$ cat config.mk
export PLATFORM = asap7
export DESIGN_NAME = oam_dma_arbiter
export DESIGN_NICKNAME = d
export VERILOG_FILES = /design/src/rtl/oam_dma_arbiter.sv
export SDC_FILE = /design/constraint.sdc
export NUM_CORES = 1
export LEC_CHECK = 0
export ABC_CLOCK_PERIOD_IN_PS = 645
export BUFFER_PORTS_ARGS = -buffer_cell BUFx2_ASAP7_75t_R
export CELL_PAD_IN_SITES_DETAIL_PLACEMENT = 0
export CELL_PAD_IN_SITES_GLOBAL_PLACEMENT = 1
export CORE_ASPECT_RATIO = 1.5
export CORE_UTILIZATION = 38
export CORNER = WC
export CTS_CLUSTER_SIZE = 24
export DETAILED_ROUTE_END_ITERATION = 10
export PLACE_DENSITY = 0.91
export SYNTH_ARGS = -nofsm -noshare
export SYNTH_HDL_FRONTEND = slang
export SYNTH_SLANG_ARGS = --single-unit
$ cat constraint.sdc
# times in ps, capacitances in fF
create_clock -name clk -period 645 [get_ports clk]
set_clock_uncertainty 15 [all_clocks]
set_input_delay 161.25 -clock clk [delete_from_list [all_inputs] [get_ports clk]]
set_output_delay 161.25 -clock clk [all_outputs]
set_load 5 [all_outputs]
$ cat src/rtl/oam_dma_arbiter.sv
// oam_dma_arbiter: OAM DMA block-copy sequencer plus CPU/DMA arbiter for the shared bus.
// A CPU write to REG_ADDR starts a LEN-byte copy from {src_hi,8'h00} into OAM.
// Each byte takes a READ cycle (DMA owns the bus) and a WRITE cycle (OAM strobe).
// While a copy runs the CPU only reaches HRAM, and never during a DMA READ cycle.
// Optional feature macro: OAM_DMA_RESTART_EN -- a register write during a running
// copy reloads the source page and restarts the copy from index 0.
module oam_dma_arbiter #(
    parameter int          LEN         = 160,
    parameter int          START_DELAY = 1,
    parameter logic [15:0] REG_ADDR    = 16'hFF46,
    parameter logic [15:0] HRAM_LO     = 16'hFF80,
    parameter logic [15:0] HRAM_HI     = 16'hFFFE
) (
    input  logic        clk,
    input  logic        rst,
    input  logic [15:0] cpu_addr_i,
    input  logic [7:0]  cpu_wdata_i,
    input  logic        cpu_rd_i,
    input  logic        cpu_wr_i,
    output logic [7:0]  cpu_rdata_o,
    output logic        cpu_grant_o,
    output logic [15:0] bus_addr_o,
    output logic [7:0]  bus_wdata_o,
    output logic        bus_rd_o,
    output logic        bus_wr_o,
    input  logic [7:0]  bus_rdata_i,
    output logic [7:0]  oam_addr_o,
    output logic [7:0]  oam_wdata_o,
    output logic        oam_wr_o,
    output logic        dma_active_o
);

    typedef enum logic [1:0] {
        IDLE  = 2'd0,
        DELAY = 2'd1,
        READ  = 2'd2,
        WRITE = 2'd3
    } state_t;

    // One request on the shared bus, from whichever master owns it this cycle.
    typedef struct packed {
        logic [15:0] addr;
        logic [7:0]  wdata;
        logic        rd;
        logic        wr;
    } bus_req_t;

    // idx is 8 bits wide; LEN=256 makes IDX_LAST 8'hFF so idx wraps to 0 on completion.
    localparam logic [7:0] IDX_LAST = 8'(LEN - 1);
    localparam logic [3:0] DLY_LAST = 4'((START_DELAY > 0) ? START_DELAY - 1 : 0);
    localparam state_t     START_ST = (START_DELAY == 0) ? READ : DELAY;

    state_t     state_q, state_d;
    logic [7:0] idx_q,   idx_d;
    logic [7:0] src_q,   src_d;
    logic [3:0] dly_q,   dly_d;

    logic     is_reg;
    logic     reg_wr;
    logic     in_hram;
    logic     dma_active;
    logic     grant;
    bus_req_t bus;

    assign is_reg     = (cpu_addr_i == REG_ADDR);
    assign reg_wr     = cpu_wr_i && is_reg;
    assign in_hram    = (cpu_addr_i >= HRAM_LO) && (cpu_addr_i <= HRAM_HI);
    assign dma_active = (state_q != IDLE);

    // CPU is locked out of everything but HRAM while a copy runs, and out of HRAM
    // too during a DMA READ; nothing is granted while reset is held.
    assign grant = !rst && (!dma_active || (in_hram && (state_q != READ)));

    // Sequencer state registers; reset abandons any copy in flight.
    always_ff @(posedge clk or posedge rst) begin
        if (rst) begin
            state_q <= IDLE;
            idx_q   <= 8'h00;
            src_q   <= 8'h00;
            dly_q   <= 4'h0;
        end else begin
            state_q <= state_d;
            idx_q   <= idx_d;
            src_q   <= src_d;
            dly_q   <= dly_d;
        end
    end

    // Next-state logic: register write starts a copy, then READ/WRITE pairs per byte.
    always_comb begin
        state_d = state_q;
        idx_d   = idx_q;
        src_d   = src_q;
        dly_d   = dly_q;
        case (state_q)
            IDLE: begin
                if (reg_wr) begin
                    src_d   = cpu_wdata_i;
                    idx_d   = 8'h00;
                    dly_d   = 4'h0;
                    state_d = START_ST;
                end
            end
            DELAY: begin
                dly_d = dly_q + 4'h1;
                if (dly_q == DLY_LAST) begin
                    state_d = READ;
                end
            end
            READ: begin
                state_d = WRITE;
            end
            WRITE: begin
                idx_d = idx_q + 8'h01;
                if (idx_q == IDX_LAST) begin
                    idx_d   = 8'h00;
                    state_d = IDLE;
                end else begin
                    state_d = READ;
                end
            end
            default: begin
                state_d = IDLE;
            end
        endcase
`ifdef OAM_DMA_RESTART_EN
        // A register write mid-copy wins over the normal sequence; the WRITE strobe
        // driven this cycle is combinational from state_q, so that byte still lands.
        if (reg_wr && dma_active) begin
            src_d   = cpu_wdata_i;
            idx_d   = 8'h00;
            dly_d   = 4'h0;
            state_d = START_ST;
        end
`endif
    end

    // Bus mux, OAM strobe and CPU read data; everything forced to zero during reset.
    always_comb begin
        bus         = '0;
        oam_addr_o  = 8'h00;
        oam_wdata_o = 8'h00;
        oam_wr_o    = 1'b0;
        cpu_rdata_o = 8'h00;
        if (!rst) begin
            if (state_q == READ) begin
                bus.addr = {src_q, idx_q};
                bus.rd   = 1'b1;
            end else if (grant) begin
                // The DMA register is decoded here, so its accesses never go out.
                bus.addr  = cpu_addr_i;
                bus.wdata = cpu_wdata_i;
                bus.rd    = cpu_rd_i && !is_reg;
                bus.wr    = cpu_wr_i && !is_reg;
            end
            if (state_q == WRITE) begin
                oam_addr_o  = idx_q;
                oam_wdata_o = bus_rdata_i;
                oam_wr_o    = 1'b1;
            end
            if (is_reg) begin
                cpu_rdata_o = src_q;
            end else if (grant) begin
                cpu_rdata_o = bus_rdata_i;
            end else begin
                cpu_rdata_o = 8'hFF;
            end
        end
    end

    assign bus_addr_o   = bus.addr;
    assign bus_wdata_o  = bus.wdata;
    assign bus_rd_o     = bus.rd;
    assign bus_wr_o     = bus.wr;
    assign cpu_grant_o  = grant;
    assign dma_active_o = dma_active;

endmodule

==> results of run 1 <==
-- synth_stat cells --
master	count	area share (%)
DFFASRHQNx1	22	27
OA21x2	2	0.67
BUFx12f	1	0.86
AO221x1	10	4.8
BUFx3	4	1.1
AND4x1	15	5.0
BUFx6f	2	0.95
NAND2x1	6	1.7
AOI21x1	10	3.8
OA211x2	9	3.4
AND3x1	18	5.1
TIEHIx1	1	0.14
AO32x1	20	7.6
BUFx4f	1	0.38
BUFx2	26	6.2
AOI22x1	1	0.48
AND5x1	1	0.38
OA31x2	1	0.71
INVx1	32	4.6
OAI21x1	1	0.38
AO221x2	1	0.52
AND2x2	26	7.4
OR4x2	1	0.38
NOR2x1	25	7.1
OR4x1	3	1.0
OR5x1	2	0.76
AND4x2	1	0.38
XNOR2x2	1	0.52
NAND3x1	1	0.52
BUFx5	1	0.38
AO21x1	10	2.9
AO211x2	1	0.76
OR2x2	2	0.57
OR3x1	4	1.1
-- metrics by stage --
step / utilization, % / power [W]
floorplan: - / 0.00003305
global placement: 48.80 / 0.00003855
detailed placement: 48.80 / 0.00003857
CTS: 51.63 / 0.00005688
global route: 52.89 / 0.00005912
finish: 52.89 / 0.00005762
-- worst max-delay path, stage by stage --
cell	delay (ps)
BUFx12f	16
AND4x1	54
AND4x2	55
AO32x1	63
BUFx3	49
AO32x1	41
BUFx3	37
-- power groups by stage --
stage | clock network [W] | logic (W) | registers (W)
2_1_floorplan | 0 | 0.00000975 | 0.0000233
3_3_place_gp | 0 | 0.0000153 | 0.0000233
3_5_place_dp | 0 | 0.0000153 | 0.0000233
4_1_cts | 0.0000172 | 0.0000171 | 0.0000226
5_1_grt | 0.0000184 | 0.0000182 | 0.0000225
6_report | 0.0000174 | 0.0000176 | 0.0000226
-- cell type report --
class / count / area share [%]
inverters: 32 / 3.431
repair buffers: 112 / 24.12
clock buffers: 3 / 0.7353
tie cells: 22 / 2.311
multi-input cells: 174 / 43.59
flip-flops and latches: 22 / 20.03
well taps: 80 / 5.602
clock inverters: 1 / 0.1751
-- cells by family (layout without fill, tap and decap cells) --
family          count (synthesis)  count (layout)  share of synthesized area [%]
other cells                     1              22                         0.1429
buf+inv                        67             148                          14.48
compound gates                 66              67                          26.01
xor+xnor                        1               1                         0.5241
flops                          22              22                          27.25
simple gates                  105             106                          31.59
-- path summary, 6_finish.rpt --
kind,end,cells past startpoint
worst min-delay path,src_q[2],1
worst max register to register,idx_q[7],6
min in group asynchronous,src_q[2],3
worst max-delay path,bus_addr_o[0],7
worst min register to register,src_q[2],1
max in group asynchronous,idx_q[1],3
-- registers in the layout, summed over array words and instances, names as in the netlist --
register,cells
src_q,8
dly_q,4
idx_q,8
state_q,2
-- what timing repair did --
action / 4_1_cts / 5_1_grt
resized for setup: 49 / 24
setup endpoints to repair: 25 / 33
pin swaps: 11 / 14
setup buffers: 2 / 4
cloned: 4 / 1
-- placed cells by master, fill, tap and decap left out, types with 13 or more instances in the layout --
master / instances
BUFx2: 73
INVx1: 30
AND2x2: 26
NOR2x1: 25
BUFx3: 24
DFFASRHQNx1: 22
TIEHIx1: 22
AO32x1: 20
AND3x1: 18
AND4x1: 13
-- routing by layer --
metal | track usage, % | vias up
M5 | 3.089 | 0
M1 | - | 1118
M2 | 14.44 | 1591
M7 | 0 | -
M3 | 20.40 | 188
M6 | 0 | 0
M4 | 2.326 | 58
==> metrics.txt, run 1 <==
GRT overflow=0; Die ar.=121.2 sq um; CP Data Required Time=469 ps; fill cell count=436; hold_buf cts=0; post-placement cell count=431; Initial Util=38.87%; Hold/Removal Path Class=flop to flop; setup violators final=14; violated checks=setup timing; area post-placement=38.42 sq um; synthesized area per cell=0.1168 sq um; RD Place Congestion=0.5268; worst r2r src=state_q[1]; num ports=89; IR drop worst, VDD=0.0005623 V; Placeable Area=78.73 sq um; Distinct cells, synth=34; RSZ-0062 raised after global routing=yes; Antenna Violating Nets Remaining=0; LEAKAGE=577.0 nW; Ys Warns=1; sequential share of the synthesized area=27.25%; internal power=0.00003761 W; reg2reg setup slack=147 ps; htree depth=1; part of the power in registers=39.2%; hpwl dp=655.4 microns; synthesis-to-finish area growth=36.07%; clock root buffer=BUFx4; PD cells=1384 mW/mm^2; clk buf depth=2; Final Hold Slack=78.26 ps; #FFs+latches synth=22; DRC=0; Pre-Repair DR Iteration Count=4; Clock power frac=30.2%; DRT M2 WL=250 microns; Inserted Clock Buffers=3; Mapped Area=30.60 sq um; fraction of layout cells with a size suffix above 1=45.63%; CTS tree=built; Setup WS pre-CTS=-9.075 ps; sw frac=33.73%; run status=finished with violations; Comb pwr share=30.6%; total track usage=8.361%; highest routing layer actually used=M5; Crit path arrival time=478 ps; Routed WL=862 microns; Register Area=8.340 sq um; Final Hold Fails=0; CP Max Fanout=6; largest net degree at the start of global routing=29; die height=12.99 microns; Slew @ Worst Pin=174.1 ps; vias in the first global route=2790; crit path from=cpu_addr_i[15]; clock-pin slew on the worst setup and hold paths=38 ps; num rows=40; initial drt markers=72; via count=2955; Crit. End Element=output port; HP Start=src_q[2]; M4 WL=67 microns; area occupied by multi-input gates=18.15 sq um; first-pass GRT wire length=1.308 mm; Worst Setup Start Kind=input pin; Slew Limit Headroom=45.60%; Final Non-Filler Cells=446; number of clock sinks=22; synthesized instance count=262; Port Buf Inserts=88; final worst path period share=101.5%; Clock Latency Late Sink=76 ps; vias per cell=6.626; Switch Pwr=0.00001944 W; Fin Setup TNS=-55.12 ps; Detail Route M3 WL=497 microns; critical path type=input pin to output port; post-layout instance area=41.64 sq um; number of max-cap violations=0; final worst slack=-9.667 ps; Nets=403; fin crit period=654.7 ps; antenna diode instance count=0; Die X-Extent=9.327 microns; DR WL/cell=1.933 microns; Slew Limit Fails=0; Max Freq=1.527 GHz
(Power assumes the default switching activity.)
==> run 2: changes to the inputs <==
--- a/config.mk
+++ b/config.mk
@@ -5,7 +5,7 @@
 export SDC_FILE = /design/constraint.sdc
 export NUM_CORES = 1
 export LEC_CHECK = 0
-export ABC_CLOCK_PERIOD_IN_PS = 645
+export ABC_CLOCK_PERIOD_IN_PS = 730
 export BUFFER_PORTS_ARGS = -buffer_cell BUFx2_ASAP7_75t_R
 export CELL_PAD_IN_SITES_DETAIL_PLACEMENT = 0
 export CELL_PAD_IN_SITES_GLOBAL_PLACEMENT = 1
==> constraint.sdc (replaced) <==
# times in ps, capacitances in fF
create_clock -name clk -period 730 [get_ports clk]
set_clock_uncertainty 15 [all_clocks]
set_input_delay 182.5 -clock clk [delete_from_list [all_inputs] [get_ports clk]]
set_output_delay 182.5 -clock clk [all_outputs]
set_load 5 [all_outputs]
==> metrics.txt, run 2 (synthesized netlist as in run 1, its figures left out) <==
IR drop worst, VDD=0.0005497 V (was 0.0005623 V); setup violators final=0 (was 14); post-CTS setup repair buffer count=0 (was 2); post-layout util=48.65% (was 52.89%); DRC=0 (unchanged); CP Cell Sequence=BUFx2 > OR5x1 > OR2x2 > OA21x2 > AO221x1 > BUFx2 (was BUFx12f > AND4x1 > AND4x2 > AO32x1 > BUFx3 > AO32x1 > BUFx3); Initial Util=38.87% (unchanged); vias in the first global route=2677 (was 2790); num rows=40 (unchanged); vias per cell=6.510 (was 6.626); CP Max Fanout=11 (was 6); Pre-Repair DR Iteration Count=4 (unchanged); initial drt markers=61 (was 72); CP max stage cell=OR5x1 (was AO32x1); Die X-Extent=9.327 microns (unchanged); Slew @ Worst Pin=209.5 ps (was 174.1 ps); hpwl dp=639.7 microns (was 655.4 microns); LEAKAGE=465.3 nW (was 577.0 nW); GRT overflow=0 (unchanged); RD Place Congestion=0.5371 (was 0.5268); via count=2793 (was 2955); most frequent cells in the layout=BUFx2, INVx1, AND2x2 (unchanged); Slew Limit Headroom=34.53% (was 45.60%); antenna diode instance count=0 (unchanged); Die ar.=121.2 sq um (unchanged); Final Non-Filler Cells=429 (was 446); critical path type=input pin to output port (unchanged); Inserted Clock Buffers=3 (unchanged); Fin Setup TNS=0 ps (was -55.12 ps); synthesis-to-finish area growth=25.16% (was 36.07%); clock root buffer=BUFx4 (unchanged); Nets=386 (was 403); fraction of layout cells with a size suffix above 1=42.12% (was 45.63%); clock-pin slew on the worst setup and hold paths=37 ps (was 38 ps); RSZ-0062 raised after global routing=no (was yes); Worst Setup Start Kind=input pin (unchanged); CP Data Required Time=533 ps (was 469 ps); number of max-cap violations=0 (unchanged); Port Buf Inserts=88 (unchanged); Slew Limit Fails=0 (unchanged); commonest non-fill, non-tap cell in the layout=BUFx2 (unchanged); number of clock sinks=22 (unchanged); Final Hold Slack=78.38 ps (was 78.26 ps); hold_buf cts=0 (unchanged); clk buf depth=2 (unchanged); htree depth=1 (unchanged); CTS tree=built (unchanged); post-placement cell count=425 (was 431); fin crit period=709.9 ps; Crit. End Element=output port (unchanged); slowest stage delay, CP=82 ps (was 63 ps); Crit path arrival time=512 ps (was 478 ps); Hold/Removal Path Class=flop to flop (unchanged); Final Hold Fails=0 (unchanged); Max Freq=1.409 GHz; cts repair resizes=0 (was 49); Clock Latency Late Sink=77 ps (was 76 ps); num ports=89 (unchanged); die height=12.99 microns (unchanged); Largest regs=idx_q: 8 flops, src_q: 8 flops, dly_q: 4 flops (unchanged); DR WL/cell=1.821 microns (was 1.933 microns); Antenna Violating Nets Remaining=0 (unchanged); first-pass GRT wire length=1.218 mm (was 1.308 mm); Routed WL=781 microns (was 862 microns); run status=finished clean (was finished with violations); final worst path period share=97.25%; Placeable Area=78.73 sq um (unchanged); largest net degree at the start of global routing=29 (unchanged); most used cell, CP=BUFx2; PD cells=1280 mW/mm^2 (was 1384 mW/mm^2); total track usage=7.804% (was 8.361%)
[run 2: critical path: cells and delay by family]
kind / cells / cell delay, ps
AO/OA/AOI/OAI: 2 / 114
buffers and inverters: 2 / 72
AND/OR/NAND/NOR: 2 / 141
[run 2: stage by stage]
step	total power, W	instance area (sq um)	worst slack, ps
finish	0.00004904	38.30	20.07
CTS	0.00004914	38.30	21.47
detailed placement	0.00003418	37.92	22.02
global placement	0.00003416	37.92	21.04
global route	0.00005055	38.30	5.229
floorplan	0.00002924	31.52	44.90
[run 2: routing by layer]
metal,wire length [microns],global-route usage [%]
M2,228,13.43
M3,432,18.43
M4,72,2.528
M5,46,3.405
M6,0,0
M7,0,0
[run 2: power breakdown]
part	internal [W]	switching, W
Combinational	0.00000536	0.00000783
Clock	0.00000629	0.00000919
Sequential	0.0000199	0
Total	0.0000315	0.0000170
[run 2: layout make-up]
type / instances / area, sq um
Sequential cell: 22 / 8.340
Inverter: 32 / 1.414
Tap cell: 80 / 2.333
Timing Repair Buffer: 97 / 7.086
Multi-Input combinational cell: 172 / 17.79
Tie cell: 22 / 0.9623
Fill cell: 468 / 40.43
Clock inverter: 1 / 0.07290
Clock buffer: 3 / 0.3062
[run 2: final timing paths]
path	from	end	slack, ps	cells after the start
worst max-delay path	cpu_addr_i[4]	cpu_rdata_o[0]	20	6
worst min-delay path	src_q[6]	src_q[6]	78	1
worst max register to register	state_q[1]	idx_q[7]	225	4
worst min register to register	src_q[6]	src_q[6]	78	1
max in group asynchronous	rst	dly_q[2]	460	3
min in group asynchronous	rst	idx_q[1]	114	2
==> run 3: changes to the inputs <==
==> config.mk (replaced) <==
export PLATFORM = asap7
export DESIGN_NAME = oam_dma_arbiter
export DESIGN_NICKNAME = d
export VERILOG_FILES = /design/src/rtl/oam_dma_arbiter.sv
export SDC_FILE = /design/constraint.sdc
export NUM_CORES = 1
export LEC_CHECK = 0
export ABC_CLOCK_PERIOD_IN_PS = 820
export BUFFER_PORTS_ARGS = -buffer_cell BUFx2_ASAP7_75t_R
export CELL_PAD_IN_SITES_DETAIL_PLACEMENT = 0
export CELL_PAD_IN_SITES_GLOBAL_PLACEMENT = 1
export CORE_ASPECT_RATIO = 1.5
export CORE_UTILIZATION = 41
export CORNER = WC
export CTS_CLUSTER_SIZE = 24
export DETAILED_ROUTE_END_ITERATION = 10
export PLACE_DENSITY = 0.95
export SYNTH_ARGS = -nofsm -noshare
export SYNTH_HDL_FRONTEND = slang
export SYNTH_SLANG_ARGS = --single-unit
==> constraint.sdc (replaced) <==
# times in ps, capacitances in fF
create_clock -name clk -period 820 [get_ports clk]
set_clock_uncertainty 15 [all_clocks]
set_input_delay 205 -clock clk [delete_from_list [all_inputs] [get_ports clk]]
set_output_delay 205 -clock clk [all_outputs]
set_load 5 [all_outputs]
==> metrics.txt, run 3 (synthesized netlist as in run 1, its figures left out) <==
synthesis-to-finish area growth=23.97% (was 25.16%); total power=0.00004140 W (was 0.00004904 W); via count=2786 (was 2793); CP Max Fanout=11 (unchanged); Hold/Removal Path Class=flop to flop (unchanged); internal power=0.00002587 W (was 0.00003155 W); IR drop worst, VDD=0.0004141 V (was 0.0005497 V); area post-placement=37.65 sq um (was 37.92 sq um); CP Cell Sequence=BUFx2 > OR5x1 > OR2x2 > OA21x2 > AO32x1 > BUFx2 (was BUFx2 > OR5x1 > OR2x2 > OA21x2 > AO221x1 > BUFx2); Pre-Repair DR Iteration Count=3 (was 4); CP max stage cell=OR5x1 (unchanged); part of the power in registers=42.8% (was 40.7%); hpwl dp=648 microns (was 639.7 microns); clk buf depth=2 (unchanged); sw frac=36.39% (was 34.72%); vias per cell=6.618 (was 6.510); htree depth=1 (unchanged); initial drt markers=78 (was 61); Die X-Extent=9.054 microns (was 9.327 microns); Crit. End Element=output port (unchanged); fin crit period=767.0 ps; CTS tree=built (unchanged); Antenna Violating Nets Remaining=0 (unchanged); Die ar.=113.9 sq um (was 121.2 sq um); Clock Latency Late Sink=75 ps (was 77 ps); DR WL/cell=1.869 microns (was 1.821 microns); first-pass GRT wire length=1.249 mm (was 1.218 mm); Worst Setup Start Kind=input pin (unchanged); Comb pwr share=29.3% (was 27.7%); Port Buf Inserts=88 (unchanged); cell family with most CP delay=simple AND/OR/NAND/NOR gates (unchanged); Routed WL=787 microns (was 781 microns); commonest non-fill, non-tap cell in the layout=BUFx2 (unchanged); post-placement cell count=417 (was 425); setup violators final=0 (unchanged); post-CTS setup repair buffer count=0 (unchanged); vias in the first global route=2637 (was 2677); Final Hold Fails=0 (unchanged); total track usage=8.549% (was 7.804%); Max Freq=1.304 GHz; Fin Setup TNS=0 ps (unchanged); Slew Limit Fails=0 (unchanged); post-layout instance area=37.94 sq um (was 38.30 sq um); antenna diode instance count=0 (unchanged); fraction of layout cells with a size suffix above 1=41.45% (was 42.12%); Switch Pwr=0.00001506 W (was 0.00001703 W); number of clock sinks=22 (unchanged); most used cell, CP=BUFx2 (unchanged); num ports=89 (unchanged); final worst path period share=93.54%; Placeable Area=72.03 sq um (was 78.73 sq um); die height=12.58 microns (was 12.99 microns); Clock power frac=27.9% (was 31.6%); PD cells=1091 mW/mm^2 (was 1280 mW/mm^2); slowest stage delay, CP=83 ps (was 82 ps); Largest regs=idx_q: 8 flops, src_q: 8 flops, dly_q: 4 flops (unchanged); DRC=0 (unchanged); Nets=382 (was 386); num rows=38 (was 40); largest net degree at the start of global routing=29 (unchanged); run status=finished clean (unchanged); Slew @ Worst Pin=250.3 ps (was 209.5 ps); cts repair resizes=0 (unchanged); hold_buf cts=0 (unchanged); Slew Limit Headroom=21.79% (was 34.53%); most frequent cells in the layout=BUFx2, INVx1, AND2x2 (unchanged); GRT overflow=0 (unchanged); number of max-cap violations=0 (unchanged); Buf/Inv on CP=2 (unchanged); Crit path arrival time=547 ps (was 512 ps); critical path type=input pin to output port (unchanged); clock-pin slew on the worst setup and hold paths=60 ps (was 37 ps); RSZ-0062 raised after global routing=no (unchanged); LEAKAGE=461.5 nW (was 465.3 nW); clock root buffer=BUFx2 (was BUFx4); Initial Util=42.49% (was 38.87%); RD Place Congestion=0.5485 (was 0.5371); Inserted Clock Buffers=3 (unchanged); Final Non-Filler Cells=421 (was 429); CP Data Required Time=600 ps (was 533 ps)
-- run 3: changes by cell type in the layout (fill, tap and decap cells not counted) --
cell	before	now
BUFx6f	0	2
BUFx3	1	0
BUFx2	96	94
BUFx4	3	0
-- run 3: power by group through the flow --
stage	Clock [W]	Combinational, W	Sequential (W)
final	0.0000116	0.0000121	0.0000177
after global placement	0	0.0000120	0.0000183
after global routing	0.0000124	0.0000126	0.0000177
after floorplan	0	0.00000774	0.0000183
after CTS	0.0000117	0.0000121	0.0000177
after detailed placement	0	0.0000121	0.0000183
-- run 3: metal layers --
metal,vias to the layer above,wire length [microns],share of wire [%],global-route usage (%)
M5,0,39,5.0,3.171
M4,49,88,11,3.204
M2,1473,237,30,15.98
M1,1073,-,-,-
M3,191,421,53,18.98
M7,-,0,0,0
M6,0,0,0,0
-- run 3: final timing paths --
kind | slack, ps | start | cells past startpoint | endpoint
hold reg to reg | 78 | src_q[2] | 1 | src_q[2]
setup / recovery | 53 | cpu_addr_i[7] | 6 | bus_rd_o
min in group asynchronous | 126 | rst | 2 | idx_q[7]
max in group asynchronous | 510 | rst | 4 | dly_q[1]
setup reg to reg | 289 | state_q[0] | 4 | idx_q[1]
hold / removal | 78 | src_q[2] | 1 | src_q[2]
-- run 3: per-stage QoR --
stage          worst slack, ps  hold slack (ps)  util (%)
4_1_cts                  56.26            77.23     52.67
2_1_floorplan            89.90            74.50         -
5_1_grt                  42.14            81.16     52.67
3_3_place_gp             60.02            77.58     52.27
6_report                 52.96            77.64     52.67
3_5_place_dp             56.72            78.95     52.27
-- run 3: layout make-up --
class,instances,area (sq um)
fillers,407,34.09
multi-input cells,172,17.79
flip-flops and latches,22,8.340
repair buffers,93,6.926
well taps,76,2.216
inverters,32,1.414
tie cells,22,0.9623
clock buffers,3,0.2187
clock inverters,1,0.07290
